--- config.mk ---
export PLATFORM = ihp-sg13g2
export DESIGN_NAME = interval_fill
export DESIGN_NICKNAME = d
export VERILOG_FILES = /design/src/rtl/interval_fill.sv
export SDC_FILE = /design/constraint.sdc
export NUM_CORES = 1
export LEC_CHECK = 0
export ABC_AREA = 1
export BUFFER_PORTS_ARGS = -buffer_cell sg13g2_buf_2
export CELL_PAD_IN_SITES_DETAIL_PLACEMENT = 0
export CELL_PAD_IN_SITES_GLOBAL_PLACEMENT = 1
export CORE_MARGIN = 20
export CORE_UTILIZATION = 30
export DETAILED_ROUTE_END_ITERATION = 10
export MAX_ROUTING_LAYER = Metal4
export PLACE_DENSITY = 0.61
export SLEW_MARGIN = 30
export SYNTH_ARGS = -nofsm -noshare
export SYNTH_HDL_FRONTEND = slang
export SYNTH_SLANG_ARGS = --single-unit
export TNS_END_PERCENT = 20
--- constraint.sdc ---
create_clock -name clk -period 1.4 [get_ports clk]
set_input_delay 0.07 -clock clk [delete_from_list [all_inputs] [get_ports clk]]
set_output_delay 0.07 -clock clk [all_outputs]
set_load 0.1 [all_outputs]
--- src/rtl/interval_fill.sv ---
// interval_fill: walks scanlines y_top..y_bot, asks an external combinational
// generator for the [line_s, line_t] span of each line and emits one pixel
// write per covered x with a valid/ready handshake.
// Optional build macro INTERVAL_FILL_CLIP_EN clips every span to x < H_RES.
module interval_fill #(
  parameter int CORDW = 9,
  parameter int COLRW = 4,
  parameter int H_RES = 320
) (
  input  logic             clk,
  input  logic             rst_n,
  input  logic             start,
  input  logic [CORDW-1:0] y_top,
  input  logic [CORDW-1:0] y_bot,
  input  logic [COLRW-1:0] colr,
  output logic [CORDW-1:0] line_y,
  input  logic [CORDW-1:0] line_s,
  input  logic [CORDW-1:0] line_t,
  output logic             pix_valid,
  input  logic             pix_ready,
  output logic [CORDW-1:0] pix_x,
  output logic [CORDW-1:0] pix_y,
  output logic [COLRW-1:0] pix_colr,
  output logic             busy,
  output logic             done
);

  typedef enum logic [2:0] {IDLE, LOAD, DRAW, NEXT, FIN} state_t;

  state_t           state, state_nx;
  logic [CORDW-1:0] x_cur, x_end, y_end;
  logic [COLRW-1:0] colr_q;
  logic [CORDW-1:0] ld_end;
  logic             ld_empty;

`ifdef INTERVAL_FILL_CLIP_EN
  localparam logic [CORDW-1:0] XMAX = CORDW'(H_RES - 1);

  // Clip span end to the last visible column; a start beyond it leaves s > end.
  always_comb begin
    ld_end   = (line_t > XMAX) ? XMAX : line_t;
    ld_empty = (line_s > ld_end);
  end
`else
  // Span is taken as-is from the generator.
  always_comb begin
    ld_end   = line_t;
    ld_empty = (line_s > line_t);
  end
`endif

  // State register.
  always_ff @(posedge clk or negedge rst_n) begin
    if (!rst_n) state <= IDLE;
    else        state <= state_nx;
  end

  // Next-state logic; ends of line/shape found by equality so nothing wraps.
  always_comb begin
    state_nx = state;
    case (state)
      IDLE: if (start) state_nx = (y_top <= y_bot) ? LOAD : FIN;
      LOAD: state_nx = ld_empty ? NEXT : DRAW;
      DRAW: if (pix_ready && x_cur == x_end) state_nx = NEXT;
      NEXT: state_nx = (line_y == y_end) ? FIN : LOAD;
      FIN:  state_nx = IDLE;
      default: state_nx = IDLE;
    endcase
  end

  // Datapath: latch the request, load spans, step x within a line and y between lines.
  always_ff @(posedge clk or negedge rst_n) begin
    if (!rst_n) begin
      line_y <= '0;
      y_end  <= '0;
      colr_q <= '0;
      x_cur  <= '0;
      x_end  <= '0;
    end else begin
      case (state)
        IDLE: if (start) begin
          line_y <= y_top;
          y_end  <= y_bot;
          colr_q <= colr;
        end
        LOAD: begin
          x_cur <= line_s;
          x_end <= ld_end;
        end
        DRAW: if (pix_ready && x_cur != x_end) x_cur <= x_cur + 1'b1;
        NEXT: if (line_y != y_end) line_y <= line_y + 1'b1;
        default: ;
      endcase
    end
  end

  // Outputs decode from registered state, so they drop with reset immediately.
  assign pix_valid = (state == DRAW);
  assign pix_x     = x_cur;
  assign pix_y     = line_y;
  assign pix_colr  = colr_q;
  assign busy      = (state != IDLE);
  assign done      = (state == FIN);

endmodule

--- ihp-sg13g2_excerpts/config.mk ---
# Some lines of ihp-sg13g2/config.mk
# The design's config.mk overrides what is set with ?=.
export DONT_USE_CELLS += \
sg13g2_lgcp_1 \
sg13g2_sighold \
sg13g2_slgcp_1 \
sg13g2_dfrbp_2
export MIN_ROUTING_LAYER    ?= Metal2
export MAX_ROUTING_LAYER    ?= Metal5
--- ihp-sg13g2_excerpts/tech.lef ---
# Some lines of ihp-sg13g2/lef/sg13g2_tech.lef
LAYER Metal2
  TYPE ROUTING ;
  DIRECTION VERTICAL ;
  PITCH 0.48 ;
  WIDTH 0.20 ;
END Metal2
LAYER Metal3
  TYPE ROUTING ;
  DIRECTION HORIZONTAL ;
  PITCH 0.42 ;
  WIDTH 0.20 ;
END Metal3
LAYER Metal4
  TYPE ROUTING ;
  DIRECTION VERTICAL ;
  PITCH 0.48 ;
  WIDTH 0.20 ;
END Metal4
LAYER Metal5
  TYPE ROUTING ;
  DIRECTION HORIZONTAL ;
  PITCH 0.42 ;
  WIDTH 0.20 ;
END Metal5
# Some lines of ihp-sg13g2/lef/sg13g2_stdcell.lef
SITE CoreSite
  CLASS CORE ;
  SIZE 0.48 BY 3.78 ;
END CoreSite
--- ihp-sg13g2_excerpts/setRC.tcl ---
# Some lines of ihp-sg13g2/setRC.tcl
# kohm/um and pF/um, for estimates until the routed wires are extracted.
set_layer_rc -layer Metal2 -resistance 2.53519E-03 -capacitance 1.69121E-04
set_layer_rc -layer Metal3 -resistance 1.54329E-03 -capacitance 1.82832E-04
set_layer_rc -layer Metal4 -resistance 6.31424E-04 -capacitance 1.66454E-04
set_layer_rc -layer Metal5 -resistance 6.84051E-04 -capacitance 8.57431E-05
set_wire_rc -signal -resistance 2.07259E-03 -capacitance 1.73072E-04
set_wire_rc -clock -resistance 2.48603E-03 -capacitance 1.44812E-04
--- ihp-sg13g2_excerpts/cells.lib ---
/* Excerpt of the cell library that the flow read, with its values unchanged. Cells: for some kinds
   of gate, the type with the most instances after synthesis of the first run. It also covers part
   of the worst setup path after synthesis of the first run. Delay tables are given for some arcs of
   that path. The other tables are samples, cut to their first index points. Everything else is left
   out. */
/* ihp-sg13g2/lib/sg13g2_stdcell_typ_1p20V_25C.lib */
library (sg13g2_stdcell_typ_1p20V_25C) {
  delay_model : table_lookup;
  capacitive_load_unit (1,pf);
  leakage_power_unit : "1pW";
  time_unit : "1ns";
  voltage_unit : "1V";
  nom_temperature : 25;
  nom_voltage : 1.2;
  operating_conditions (sg13g2_stdcell_typ_1p20V_25C) {
    process : 1;
    temperature : 25;
    voltage : 1.2;
  }
  power_lut_template (POWER_7x7ds1) {
    variable_1 : input_transition_time;
    variable_2 : total_output_net_capacitance;
  }
  lu_table_template (TIMING_DELAY_7x7ds1) {
    variable_1 : input_net_transition;
    variable_2 : total_output_net_capacitance;
  }
  power_lut_template (passive_POWER_7x1ds1) {
    variable_1 : input_transition_time;
  }
  cell (sg13g2_dfrbpq_1) {
    area : 48.9888;
    cell_leakage_power : 510.516;
    pin (Q) {
      direction : "output";
      function : "IQ";
      timing () {
        related_pin : "CLK";
        timing_sense : non_unate;
        timing_type : rising_edge;
        cell_rise (TIMING_DELAY_7x7ds1) {
          index_1 ("0.0186, 0.0966, 0.174, 0.3294, 0.6408, 1.263, 2.5074");
          index_2 ("0.001, 0.0234, 0.039, 0.0648, 0.108, 0.18, 0.3");
          values ( \
            "0.156312, 0.221556, 0.264872, 0.336742, 0.456284, 0.655461, 0.98727", \
            "0.193883, 0.259702, 0.303134, 0.374646, 0.494267, 0.693571, 1.02603", \
            "0.219552, 0.28525, 0.328671, 0.400172, 0.519756, 0.718981, 1.05283", \
            "0.258003, 0.323679, 0.367198, 0.438686, 0.558207, 0.75734, 1.0894", \
            "0.313349, 0.378983, 0.422406, 0.494019, 0.613563, 0.812697, 1.14462", \
            "0.389671, 0.455303, 0.498808, 0.570266, 0.689911, 0.889149, 1.22102", \
            "0.492522, 0.55849, 0.601935, 0.673454, 0.793027, 0.992345, 1.32417" \
          );
        }
      }
    }
    pin (CLK) {
      direction : "input";
      capacitance : 0.00276968;
      internal_power () {
        rise_power (passive_POWER_7x1ds1) {
          index_1 ("0.0186, 0.0966, 0.174");
          values ( \
            "0.0110468, 0.0106605, 0.0106869" \
          );
        }
      }
    }
    pin (D) {
      direction : "input";
      capacitance : 0.00141962;
    }
    pin (RESET_B) {
      direction : "input";
      capacitance : 0.00508666;
    }
    ff (IQ,IQN) {
      clear : "RESET_B'";
      clocked_on : "CLK";
      next_state : "D";
    }
  }
  cell (sg13g2_inv_1) {
    area : 5.4432;
    cell_leakage_power : 63.0032;
    pin (Y) {
      direction : "output";
      function : "!(A)";
    }
    pin (A) {
      direction : "input";
      capacitance : 0.00286745;
    }
  }
  cell (sg13g2_nand2_1) {
    area : 7.2576;
    cell_leakage_power : 81.2456;
    pin (Y) {
      direction : "output";
      function : "!(A*B)";
      timing () {
        related_pin : "A";
        timing_sense : negative_unate;
        timing_type : combinational;
        cell_rise (TIMING_DELAY_7x7ds1) {
          index_1 ("0.0186, 0.0966, 0.174, 0.3294, 0.6408, 1.263, 2.5074");
          index_2 ("0.001, 0.0234, 0.039, 0.0648, 0.108, 0.18, 0.3");
          values ( \
            "0.022718, 0.0868603, 0.130096, 0.20142, 0.320847, 0.520133, 0.85146", \
            "0.0437056, 0.129513, 0.174291, 0.246105, 0.365471, 0.565524, 0.89649", \
            "0.0541793, 0.163308, 0.213434, 0.287968, 0.407899, 0.606988, 0.938816", \
            "0.0673349, 0.215685, 0.278617, 0.36541, 0.493274, 0.695091, 1.0268", \
            "0.0822709, 0.29173, 0.37664, 0.49014, 0.644312, 0.865312, 1.20561", \
            "0.0964593, 0.388683, 0.511224, 0.665425, 0.871485, 1.1448, 1.53076", \
            "0.10454, 0.507495, 0.681373, 0.905076, 1.19194, 1.56387, 2.05647" \
          );
        }
      }
      internal_power () {
        related_pin : "B";
        rise_power (POWER_7x7ds1) {
          index_1 ("0.0186, 0.0966");
          index_2 ("0.001, 0.0234");
          values ( \
            "0.00191815, 0.00206323", \
            "0.00176814, 0.00192937" \
          );
        }
      }
    }
    pin (A) {
      direction : "input";
      capacitance : 0.00288593;
    }
    pin (B) {
      direction : "input";
      capacitance : 0.00297812;
    }
  }
  cell (sg13g2_nor2_1) {
    area : 7.2576;
    cell_leakage_power : 82.9235;
    pin (Y) {
      direction : "output";
      function : "!(A+B)";
    }
    pin (A) {
      direction : "input";
      capacitance : 0.00304068;
    }
    pin (B) {
      direction : "input";
      capacitance : 0.00291906;
    }
  }
  cell (sg13g2_o21ai_1) {
    area : 9.072;
    cell_leakage_power : 126.64;
    pin (Y) {
      direction : "output";
      function : "!((A1+A2)*B1)";
    }
    pin (A1) {
      direction : "input";
      capacitance : 0.00337155;
    }
    pin (A2) {
      direction : "input";
      capacitance : 0.0033406;
    }
    pin (B1) {
      direction : "input";
      capacitance : 0.00320963;
    }
  }
}
After elaboration in Yosys (flattened, before gate mapping). Index checks and enable logic that the tools add are counted.

Output and inout port bits: 34. Logic and storage cells: 43. Register bits after elaboration: 43. Input bits: 44.

Eq/ne operators: 12. $add $sub $neg: 2. Magnitude comparators: 2. Reduce and logical (&&, ||, !) cells: 10. Multiplexer cells: 11.

Operators with widths (number): 9-bit one-hot mux with 2 select lines (2); 9-bit 2-to-1 mux (3); 9-bit by 1-bit adder with 9-bit output, second input constant (2); 9-bit equality test (2); 9-bit inequality test (2); 3-bit 2-to-1 mux (4); 3-bit one-hot mux with 4 select lines (1); 9-bit > comparator (1); 9-bit less-or-equal comparator (1); 3-bit by 2-bit equality test with 1-bit output, second input constant (2); 2-bit AND reduction (3); 2-bit by 1-bit inequality test with 1-bit output, second input constant (2); 2-bit inequality test, second input constant (2); 2-bit nonzero test (2); 3-bit by 1-bit equality test with 1-bit output, second input constant (1); 3-bit equality test, second input constant (1); 3-bit logical NOT (1); 3-bit AND reduction (1); 3-bit nonzero test (1); 1-bit logical AND (2); 1-bit 2-to-1 mux (1).

Depth between registers and ports, before layout. Gate-level depths: netlist of the first run.

Word-level depth: 4. Gate-level depth with buffers: 15. Depth with buffers taken out: 15.

Worst setup path before layout of the first run. OpenSTA, ideal clock, no wires.

Path type: flip-flop to flip-flop. From: register line_y[0]. To: register line_y[7]. Required time: 1.279 ns. Clock period less this slack: 1.511 ns. Stages on the path, launching flop included: 10. Slack: -0.111 ns. Setup time: 0.121 ns. Path buffers: 0. Data arrival time: 1.390 ns. Cells stage by stage: dfrbpq_1 > nand3_1 > nand2b_1 > nor2_1 > nand2_1 > nor2_1 > nand2_1 > nand2_1 > nand3_1 > nor2b_1.

Cells in the longest elaborated chain, start to end: 3. Elaborated cells on any way between the ends: 6. Classes of those cells: add/sub (1); eq/ne (2); mux (2); reduce/logical (1).

RTL lines: start, declared (RTL line 16) `output logic [CORDW-1:0] line_y,`; start signal, assigned (RTL line 82) `line_y <= y_top;`; start signal, assigned (RTL line 91) `NEXT: if (line_y != y_end) line_y <= line_y + 1'b1;`; 9-bit by 1-bit adder with 9-bit output / 9-bit inequality test (equally long branches) (RTL line 91); 9-bit 2-to-1 mux / 2-bit inequality test (equally long branches); 9-bit one-hot mux with 2 select lines / 3-bit AND reduction (equally long branches).

Several ways; a longest one is shown, not always the timed one. The select of a mux whose other input is x is not followed. A chain may end at the register's enable or synchronous reset.

Worst setup path in the final report of the first run.
From: register x_cur[2] (netlist: pix_x[2]). To: register x_cur[1] (netlist: pix_x[1]).

Cells in the longest elaborated chain, start to end: 4.

RTL lines: start, declared (RTL line 31) `logic [CORDW-1:0] x_cur, x_end, y_end;`; start signal, assigned (RTL line 87) `x_cur <= line_s;`; start signal, assigned (RTL line 90) `DRAW: if (pix_ready && x_cur != x_end) x_cur <= x_cur + 1'b1;`; 9-bit inequality test (RTL line 90); 1-bit logical AND (RTL line 90); 2-bit by 1-bit inequality test with 1-bit output (no line); 2-bit AND reduction (no line).

No other way between the ends.

The excerpt's cells in the synthesized netlist of the first run.
Cells by type: nand2_1 (number 94, area of all instances 682.2 µm²); inv_1 (number 54, area of all instances 293.9 µm²); dfrbpq_1 (number 43, area of all instances 2106.5 µm²); o21ai_1 (number 43, area of all instances 390.1 µm²); nor2_1 (number 34, area of all instances 246.8 µm²); types not in the excerpt (17) (number 112, area of all instances 1180.9 µm²); total (number 380, area of all instances 4900.4 µm²).

Slew, load and delay along the worst setup path after synthesis of the first run. OpenSTA, ideal clock, no wires.

Path type: flip-flop to flip-flop. Clock arrival at the launching flip-flop: 0.0000 ns.

Arcs: dfrbpq_1 (arc CLK->Q, transitions rise->rise, input transition 0.0000 ns, fanout 7, load capacitance 0.1201 pF, arc delay 0.4807 ns); nand3_1 (arc B->Y, transitions rise->fall, input transition 0.4909 ns, fanout 3, load capacitance 0.0079 pF, arc delay 0.2033 ns); nand2b_1 (arc A_N->Y, transitions fall->fall, input transition 0.1589 ns, fanout 3, load capacitance 0.0085 pF, arc delay 0.1435 ns); nor2_1 (arc B->Y, transitions fall->rise, input transition 0.1164 ns, fanout 2, load capacitance 0.0058 pF, arc delay 0.0940 ns); nand2_1 (arc A->Y, transitions rise->fall, input transition 0.0830 ns, fanout 4, load capacitance 0.0139 pF, arc delay 0.1121 ns); nor2_1 (arc B->Y, transitions fall->rise, input transition 0.1466 ns, fanout 1, load capacitance 0.0029 pF, arc delay 0.0799 ns); nand2_1 (arc A->Y, transitions rise->fall, input transition 0.0662 ns, fanout 1, load capacitance 0.0028 pF, arc delay 0.0527 ns); nand2_1 (arc A->Y, transitions fall->rise, input transition 0.0817 ns, fanout 3, load capacitance 0.0093 pF, arc delay 0.0700 ns); nand3_1 (arc C->Y, transitions rise->fall, input transition 0.0608 ns, fanout 1, load capacitance 0.0022 pF, arc delay 0.0787 ns); nor2b_1 (arc B_N->Y, transitions fall->fall, input transition 0.0531 ns, fanout 1, load capacitance 0.0014 pF, arc delay 0.0747 ns).

Data arrival time: 1.3897 ns. Required time: 1.2791 ns. Slack: -0.1106 ns.

==> summary.txt, run 1 <==
Status
  – Status: finished clean

Final layout
  – ANT cells: 0
  – Final instance area: 5873 um2
  – Ratio of cells with drive above 1 in the final layout: 21.33%
  – Final Net Count: 523
  – Area Growth Syn to Fin: 19.84%
  – Fill count: 1,086
  – Core Util, Final: between 30% and 40%

Synthesis
  – Post-Syn Instances: 380
  – Top-count cell post-synth: nand2_1
  – Post-synthesis register bit count: 43
  – Share of the synthesized area in the top cell type: between 40 and 50%
  – Mapped Area: 4901 um2
  – Syn_nets: 424
  – Area leader, netlist: dfrbpq_1
  – Predominant post-synthesis flop cell: dfrbpq_1
  – Netlist cell types: 22
  – Post-synthesis sequential area ratio: 42.99%
  – Most frequent cells after synthesis: nand2_1 (94), inv_1 (54), dfrbpq_1 (43), o21ai_1 (43), nor2_1 (34)
  – Avg Cell Area, Syn: 12.90 um2
  – Synth Warn #: 1
  – Synth area leaders: dfrbpq_1 (43%), nand2_1 (14%), o21ai_1 (8.0%)

STA
  – Max_slew headroom: 89.93%
  – Setup violators final: 0
  – Tmin final: 1.259 ns
  – Pins Over Slew Limit: 0
  – Setup TNS: 0 ns
  – Max Clock Freq: 794.4 MHz
  – Max-fanout violation count: 0
  – Worst-Margin Slew: 0.2524 ns
  – RSZ-0062 raised after global routing: false
  – Fin. Hold Viols: 0
  – Final worst path period share: 89.92%
  – Setup Skew: roughly 0.0045 ns

Power
  – Combinational power share: 52.2%
  – Clock Power Share: roughly 7.8%
  – Maximum vdd drop: 16,800 uV
  – Leakage: 642.0 nW
  – Switching Share: between 40% and 50%
  – Total Power: 0.007135 W
  – P_int: 0.003772 W
  – PwrDens: 1215 nW/um2
  – Share of power burned in registers: 40.0%
  – Net switching power: 0.003362 W

Worst setup path
  – Setup CP Type: reg -> reg
  – Worst path arrival time: approximately 1.4 ns
  – Setup crit end kind: flop
  – CP Data Required Time: 1.51 ns
  – Worst-path fanout max: 8
  – Worst setup SP type: flop

Detailed routing
  – DR WL Metal4: around 110 um
  – # DRC: 0
  – Metal3 wire length: 4897 um
  – ANT nets after route: 0
  – Post-DR wirelength/cell: 23.25 um
  – Drt pass-1 iters: 4
  – Vias per cell: 5.333
  – Initial detailed-routing violation count: 100
  – WL Metal2: 6226 um
  – DR vias: 2,576
  – Wirelength, routed: 11,230 um

Placed design
  – Post-Place Cell Area: between 5000 and 6000 um2
  – GPL Wtd Cong: around 0.6
  – HPWL Detailed: 9350 um
  – PortBufs: 77

Floorplanning
  – Initial Util: between 30% and 40%
  – Chip Width: 167.8 um
  – # IOs: 78
  – Core Area: approximately 16,000 um2
  – Die Ht: 167.8 um
  – Tapcell count: 0
  – Die area: 28,160 um2
  – Rows: 33

Clock network
  – CTS Root Cell: buf_4
  – Number of setup buffers added after CTS: 0
  – Clock-pin transition on the worst setup and hold timing paths: 0.05 ns
  – Later-pin clock latency in the skew report: between 0.2 and 0.25 ns
  – Maximum buffer depth of the clock tree: 2
  – Clock tree sinks: 43
  – Total CTS buffers: 9
  – H-tree lvl count: 3
  – CTS tree: done

GRT
  – First-pass GRT wire length: 17,180 um
  – Pin count of the biggest net entering global routing: 9
  – GRT overflow: 0
  – Number of global-route vias before repair: 2,686
  – Total GRT Usage: 7.575%
  – Initial antenna violation count: 0

Job
  – Maxcap violations: 0

Min path
  – Worst Hold Class: in -> reg
## routing by layer
layer	vias to the layer above	GRT usage (%)	share of wire (%)
Metal3	14	8.584	44
Metal4	0	0	0.94
Metal2	1133	13.82	55
Metal1	1429	-	-
Metal5	-	-	0
## logic make-up after synthesis
family	count (synthesis)	synth area share, %
AO/OA/AOI/OAI	68	12.88
AND/OR/NAND/NOR	172	27.40
flip-flops	43	42.99
multiplexers	7	2.592
buffers and inverters	72	8.812
XOR/XNOR	18	5.332
## worst paths after layout
path / start / endpoint / slack, ns / depth (start not counted)
min in group asynchronous: rst_n / pix_colr[1] / 0.09 / 1
max in group asynchronous: rst_n / y_end[4] / 0.88 / 3
setup reg to reg: pix_x[2] / pix_x[1] / 0.14 / 10
setup / recovery: pix_x[2] / pix_x[1] / 0.14 / 10
hold / removal: colr[0] / pix_colr[0] / 0.03 / 2
hold reg to reg: x_end[4] / x_end[4] / 0.30 / 2
## power groups by stage
stage | clock network, W | registers [W] | logic [W]
floorplan | 0 | 0.00382 | 0.00191
global placement | 0 | 0.00288 | 0.00374
detailed placement | 0 | 0.00288 | 0.00374
CTS | 0.000579 | 0.00286 | 0.00375
global route | 0.000634 | 0.00292 | 0.00400
finish | 0.000559 | 0.00285 | 0.00372
## flip-flops by register name, indices dropped and copies added, names as in the netlist
name and count:
line_y 9, pix_colr 4, pix_x 9, state 3, x_end 9, y_end 9
## repair_timing
| action | in CTS | in global routing |
|---|---|---|
| setup endpoints to repair | 0 | 6 |
| hold buffers | 0 | 0 |
| gates resized for setup | 0 | 2 |
## worst max-delay path, stage by stage, from the launching register on
cell      delay (ns)
dfrbpq_1        0.24
xnor2_1         0.16
nand3_1         0.11
nor2_1          0.07
nand2_1         0.06
inv_1           0.05
o21ai_1         0.10
buf_2           0.14
buf_1           0.10
a21oi_1         0.08
a21oi_1         0.04
## final cells by class
| cell class | count | area [um2] | share of cell area (%) |
|---|---|---|---|
| repair buffers | 105 | 907.2 | 15.45 |
| inverters | 55 | 304.8 | 5.190 |
| clock inverters | 5 | 27.22 | 0.4634 |
| flip-flops and latches | 43 | 2116 | 36.02 |
| multi-input cells | 265 | 2380 | 40.53 |
| clock buffers | 10 | 137.9 | 2.348 |
## placed cells by master (no fill, tap or decap)
cell	n
buf_1	26
a22oi_1	8
nor3_1	2
xnor2_1	11
nand3_1	19
a21oi_1	17
xor2_1	7
nand2_2	6
nor4_2	1
buf_2	80
mux2_1	7
nand4_1	1
dfrbpq_2	5
nor2_1	34
nand2_1	92
nor2b_2	1
o21ai_1	43
nand2b_1	9
dfrbpq_1	38
nor2b_1	5
and2_1	2
inv_4	1
inv_1	59
buf_4	9
## through the flow
stage | hold WS [ns] | worst slack [ns] | instances
2_1_floorplan | 0.1670 | -0.06421 | 380
3_3_place_gp | 0.2619 | 0.1375 | 468
3_5_place_dp | 0.2659 | 0.08724 | 468
4_1_cts | 0.01273 | 0.06843 | 483
5_1_grt | 0.0002642 | 0.01299 | 483
6_report | 0.02764 | 0.1411 | 483
Power figures use the tool's default switching activity.
==> inputs of run 2 (changes only) <==
--- a/config.mk
+++ b/config.mk
@@ -7,13 +7,11 @@
 export LEC_CHECK = 0
 export ABC_AREA = 1
 export BUFFER_PORTS_ARGS = -buffer_cell sg13g2_buf_2
-export CELL_PAD_IN_SITES_DETAIL_PLACEMENT = 0
-export CELL_PAD_IN_SITES_GLOBAL_PLACEMENT = 1
 export CORE_MARGIN = 20
 export CORE_UTILIZATION = 30
 export DETAILED_ROUTE_END_ITERATION = 10
 export MAX_ROUTING_LAYER = Metal4
-export PLACE_DENSITY = 0.61
+export PLACE_DENSITY = 0.48
 export SLEW_MARGIN = 30
 export SYNTH_ARGS = -nofsm -noshare
 export SYNTH_HDL_FRONTEND = slang
==> run 2 against run 1 <==
Effect of this change:
- sequential power is essentially flat
- cell count is the same
- via count shrank 0.50%
- die area is the same
- clock power shrank 0.9%
- critical endpoint is now line_y[0]
- flip-flop and latch count is the same
- critical path depth shrank 2
- design area grew 0.37%
- largest power group unchanged
==> summary.txt, run 2 (same netlist as run 1, synthesis figures left out) <==
Status
  – Status: finished clean

GRT
  – GRT overflow: 0
  – First-pass GRT wire length: 17,400 um
  – Number of global-route vias before repair: 2,675
  – Total GRT Usage: 7.711%
  – Pin count of the biggest net entering global routing: 9
  – Initial antenna violation count: 0

Placed design
  – GPL Wtd Cong: 0.6441
  – DP Cell Count: 464
  – Post-Place Cell Area: 5665 um2
  – PortBufs: 77
  – HPWL Detailed: between 9000 and 10,000 um

Floorplanning
  – Chip Width: 167.8 um
  – Die area: 28,160 um2
  – Rows: 33
  – Core Area: 15,870 um2
  – # IOs: 78
  – Tapcell count: 0
  – Die Ht: 167.8 um
  – Initial Util: a little under a third

STA
  – Worst-Margin Slew: 0.2894 ns
  – Tmin final: 1.248 ns
  – Fin. Hold Viols: 0
  – Pins Over Slew Limit: 0
  – Setup violators final: 0
  – Final worst path period share: 89.16%
  – Max-fanout violation count: 0
  – Final hold slack: around 0.027 ns
  – Max Clock Freq: approximately 800 MHz
  – Setup TNS: 0 ns
  – Max_slew headroom: 88.46%
  – RSZ-0062 raised after global routing: false
  – Setup Skew: between 0.008 and 0.009 ns

Power
  – Maximum vdd drop: 18,350 uV
  – Leakage: 646.2 nW
  – PwrDens: 1209 nW/um2

Clock network
  – CTS tree: done
  – H-tree lvl count: 3
  – Total CTS buffers: 9
  – CTS Root Cell: buf_4
  – Clock tree sinks: 43
  – Later-pin clock latency in the skew report: about 0.24 ns
  – Maximum buffer depth of the clock tree: 2
  – Clock-pin transition on the worst setup and hold timing paths: 0.04 ns

Detailed routing
  – DR vias: between 2,000 and 3,000
  – Vias per cell: about 5.3
  – Post-DR wirelength/cell: 23.54 um
  – Wirelength, routed: between 10,000 and 15,000 um
  – Drt pass-1 iters: 4
  – ANT nets after route: 0
  – Initial detailed-routing violation count: 72
  – # DRC: 0

Worst setup path
  – Worst path arrival time: ~1.4 ns
  – Setup CP Type: reg -> reg
  – CP Data Required Time: approximately 1.5 ns
  – Worst-path fanout max: 8
  – Worst setup SP type: flop
  – Setup crit end kind: flop

Final layout
  – Ratio of cells with drive above 1 in the final layout: 21.95%
  – Commonest non-fill, non-tap cell in the layout: nand2_1
  – Register area: 2117 um2
  – ANT cells: 0
  – Area Growth Syn to Fin: 20.29%
  – Multi-input logic area: approximately 2400 um2
  – Highest-count cells in the layout ignoring fill and taps: nand2_1 (92), buf_2 (80), inv_1 (59)
  – Fill count: 1,055
  – Layout Cells excl Fill: 483
  – Final instance area: 5895 um2
  – Final Net Count: 522

Min path
  – Worst Hold Class: in -> reg

Job
  – Maxcap violations: 0
run 2: changes by cell type in the layout (fill, tap and decap cells not counted):
cell,previous run,this run
dfrbpq_2,5,6
buf_4,9,10
dfrbpq_1,38,37
nor2_2,0,1
dlygate4sd3_1,0,1
nor2_1,34,33
buf_1,26,24
run 2: repair_timing:
item	4_1_cts	5_1_grt
setup buffers	0	2
endpoints found under the setup margin	4	12
resized for setup	1	5
pin swaps	0	1
hold buffers	0	1
hold endpoints to repair	0	1
run 2: metrics by stage:
stage	power [W]	setup WS, ns	util, %
3_5_place_dp	0.006589	-0.002975	35.70
4_1_cts	0.007169	0.04936	36.86
6_report	0.007124	0.1518	37.15
2_1_floorplan	0.005726	-0.06421	-
3_3_place_gp	0.006592	-0.007042	35.70
5_1_grt	0.007551	0.0006952	37.15
run 2: where the power goes:
group	switching, W	internal [W]
combinational	0.00270	0.000998
clock	0.000291	0.000263
sequential	0.000348	0.00252
run 2: final timing paths:
check	start	end	slack [ns]	depth (start not counted)
worst min register to register	y_end[6]	y_end[6]	0.30	2
max in group asynchronous	rst_n	x_end[3]	1.01	2
worst max-delay path	line_y[1]	line_y[0]	0.15	8
min in group asynchronous	rst_n	line_y[1]	0.09	1
worst max register to register	line_y[1]	line_y[0]	0.15	8
worst min-delay path	line_t[0]	x_end[0]	0.03	3
run 2: critical path, stage by stage (launching register included):
cell and delay [ns]:
dfrbpq_2 0.22, xor2_1 0.12, nor3_1 0.26, nand2_2 0.11, nand2_1 0.07, nand2_2 0.12
buf_4 0.13, o21ai_1 0.05, o21ai_1 0.05
run 2: final cells by class:
cell class / count / share of cell area (%)
multi-input combinational: 265 / 40.44
sequential: 43 / 35.92
timing repair buffer: 104 / 15.54
inverter: 55 / 5.171
clock buffer: 11 / 2.462
clock inverter: 5 / 0.4617
run 2: layer usage:
metal / share of wire, % / vias to the layer above / routed length [um] / global-route usage [%]
Metal3: 43 / 22 / 4883 / 8.646
Metal1: - / 1437 / - / -
Metal4: 1.5 / 0 / 175 / 0
Metal5: 0 / - / 0 / -
Metal2: 56 / 1104 / 6311 / 14.19
==> inputs of run 3 (changes only) <==
--- a/config.mk
+++ b/config.mk
@@ -7,11 +7,14 @@
 export LEC_CHECK = 0
 export ABC_AREA = 1
 export BUFFER_PORTS_ARGS = -buffer_cell sg13g2_buf_2
+export CELL_PAD_IN_SITES_DETAIL_PLACEMENT = 0
+export CELL_PAD_IN_SITES_GLOBAL_PLACEMENT = 2
 export CORE_MARGIN = 20
 export CORE_UTILIZATION = 30
 export DETAILED_ROUTE_END_ITERATION = 10
+export HOLD_SLACK_MARGIN = 0.12
 export MAX_ROUTING_LAYER = Metal4
-export PLACE_DENSITY = 0.48
+export PLACE_DENSITY = 0.75
 export SLEW_MARGIN = 30
 export SYNTH_ARGS = -nofsm -noshare
 export SYNTH_HDL_FRONTEND = slang
==> run 3 against run 2 <==
Effect of this change:
- non-clock buffer count up 32
- critical path type unchanged
- global-route usage up 0.46 points
- via count grew 4.6%
- power grew 1.5%
- sequential power hardly changed
- worst setup slack got worse by 0.022 ns
- worst hold slack improved by 0.099 ns
- clock skew decreased by 0.0023 ns
==> summary.txt, run 3 (same netlist as run 1, synthesis figures left out) <==
Final layout
  – ANT cells: 0
  – Final Net Count: 554
  – Highest-count cells in the layout ignoring fill and taps: nand2_1 (93), buf_2 (82), inv_1 (59)
  – Ratio of cells with drive above 1 in the final layout: ~20%
  – Commonest non-fill, non-tap cell in the layout: nand2_1
  – Core Util, Final: 40.24%
  – Area Growth Syn to Fin: 30.29%

Worst setup path
  – RR Startpoint: pix_x[6]
  – Cell family with most CP delay: compound AO/OA/AOI/OAI gates
  – Worst path arrival time: approximately 1.4 ns
  – Critical Path Max Stage Delay: 0.29 ns
  – Reg2reg end: pix_x[1]
  – R2R setup slack: 0.13 ns
  – Slowest CP cell: o21ai_1
  – R2r worst-path depth: 10
  – Setup crit end kind: flop
  – CP bufs+invs: 3
  – Worst-path fanout max: 6
  – CP Data Required Time: 1.51 ns
  – Worst setup SP type: flop
  – CP Cell Sequence: inv_1, nand2_1, nand4_1, nor2_1, nand2_1, inv_1, o21ai_1, buf_1, a21oi_1, a21oi_1
  – Setup CP Type: reg -> reg

Clock network
  – CTS Root Cell: buf_4
  – Clock-pin transition on the worst setup and hold timing paths: 0.05 ns
  – Later-pin clock latency in the skew report: between 0.2 and 0.25 ns
  – Clock tree sinks: 43
  – Number of setup buffers added after CTS: 0
  – Total CTS buffers: 9
  – CTS tree: done
  – H-tree lvl count: 3
  – Maximum buffer depth of the clock tree: 2

Power
  – Combinational power share: 52.5%
  – Maximum vdd drop: 14,660 uV
  – Net switching power: 0.003394 W
  – Leakage: approximately 620 nW
  – P_int: 0.003840 W
  – Switching Share: a little under half
  – Clock Power Share: 8.0%
  – Share of power burned in registers: between 30% and 40%
  – PwrDens: between 1000 and 1500 nW/um2

Detailed routing
  – DR vias: 2,682
  – Wirelength, routed: 11,920 um
  – WL Metal2: 6580 um
  – Post-DR wirelength/cell: 23.14 um
  – Drt pass-1 iters: 4
  – ANT nets after route: 0
  – Metal3 wire length: 5185 um
  – Vias per cell: 5.208
  – Initial detailed-routing violation count: 65
  – # DRC: 0
  – DR WL Metal4: approximately 150 um

Min path
  – Worst Hold Launch: line_s[8]
  – Hold EP: pix_x[8]
  – Worst Hold Class: in -> reg
  – Worst hold path cell count: 5

GRT
  – Total GRT Usage: 8.174%
  – Pin count of the biggest net entering global routing: 9
  – GRT overflow: 0
  – Initial antenna violation count: 0
  – First-pass GRT wire length: roughly 19,000 um
  – Number of global-route vias before repair: between 2,000 and 3,000

Floorplanning
  – Core Area: 15,870 um2
  – Initial Util: 30.89%
  – Chip Width: ~170 um
  – Rows: 33
  – Tapcell count: 0
  – # IOs: about 80
  – Die Ht: 167.8 um
  – Die area: 28,160 um2

STA
  – Max Clock Freq: between 700 and 800 MHz
  – Max_slew headroom: approximately 86%
  – RSZ-0062 raised after global routing: false
  – Pins Over Slew Limit: 0
  – Setup TNS: 0 ns
  – Setup violators final: 0
  – Max-fanout violation count: 0
  – Setup Skew: 0.006248 ns
  – Worst-Margin Slew: around 0.35 ns
  – Final worst path period share: between 90 and 100%
  – Tmin final: 1.270 ns
  – Fin. Hold Viols: 0

Placed design
  – HPWL Detailed: 9705 um
  – PortBufs: 77
  – GPL Wtd Cong: 0.6460

Job
  – Maxcap violations: 0

Status
  – Status: finished clean
==> run 3: timing repair <==
action	4_1_cts	5_1_grt
cloned	0	0
endpoints found under the hold margin	34	0
hold buffers	30	0
gates resized for setup	2	3
endpoints found under the setup margin	1	10
==> run 3: power groups by stage <==
stage | logic (W) | clock network [W] | registers, W
floorplan | 0.00191 | 0 | 0.00382
global placement | 0.00374 | 0 | 0.00289
detailed placement | 0.00373 | 0 | 0.00290
CTS | 0.00381 | 0.000589 | 0.00288
global route | 0.00408 | 0.000636 | 0.00293
finish | 0.00380 | 0.000578 | 0.00286
==> run 3: worst max-delay path by stage <==
stage,start,end,slack [ns],depth (start not counted)
2_1_floorplan,pix_x[1],pix_x[7],-0.06,8
3_3_place_gp,line_y[0],line_y[7],0.07,9
3_5_place_dp,line_y[0],line_y[7],0.06,9
4_1_cts,line_y[0],line_y[8],0.03,9
5_1_grt,pix_x[6],pix_x[1],0.004,10
6_report,pix_x[6],pix_x[1],0.13,10
==> run 3: tightest hold or removal path, stage by stage <==
cell and delay [ns]:
buf_2 0.07, nand2_1 0.04, o21ai_1 0.05, nor2_1 0.06, a21oi_1 0.04
==> run 3: through the flow <==
step	worst slack, ns	total power, W	cell area (um2)	hold slack, ns	cells
floorplan	-0.06421	0.005726	4913	0.1670	380
global placement	0.06975	0.006626	5701	0.2641	469
detailed placement	0.05805	0.006637	5701	0.2650	469
CTS	0.03032	0.007277	6370	0.1202	515
global route	0.004403	0.007648	6385	0.1289	515
finish	0.1296	0.007235	6385	0.1259	515
==> run 3: area by class of cell <==
| type | count | area (um2) |
|---|---|---|
| timing repair buffer | 136 | 1415 |
| sequential | 43 | 2116 |
| inverter | 55 | 304.8 |
| multi-input combinational | 265 | 2377 |
| clock buffer | 11 | 145.2 |
| clock inverter | 5 | 27.22 |
| fill | 1063 | 9482 |
==> run 3: per-layer routing <==
metal / vias up / track usage (%) / share of wire [%]
Metal5: - / - / 0
Metal4: 0 / 0.08083 / 1.3
Metal3: 26 / 9.089 / 44
Metal2: 1161 / 15.07 / 55
Metal1: 1495 / - / -
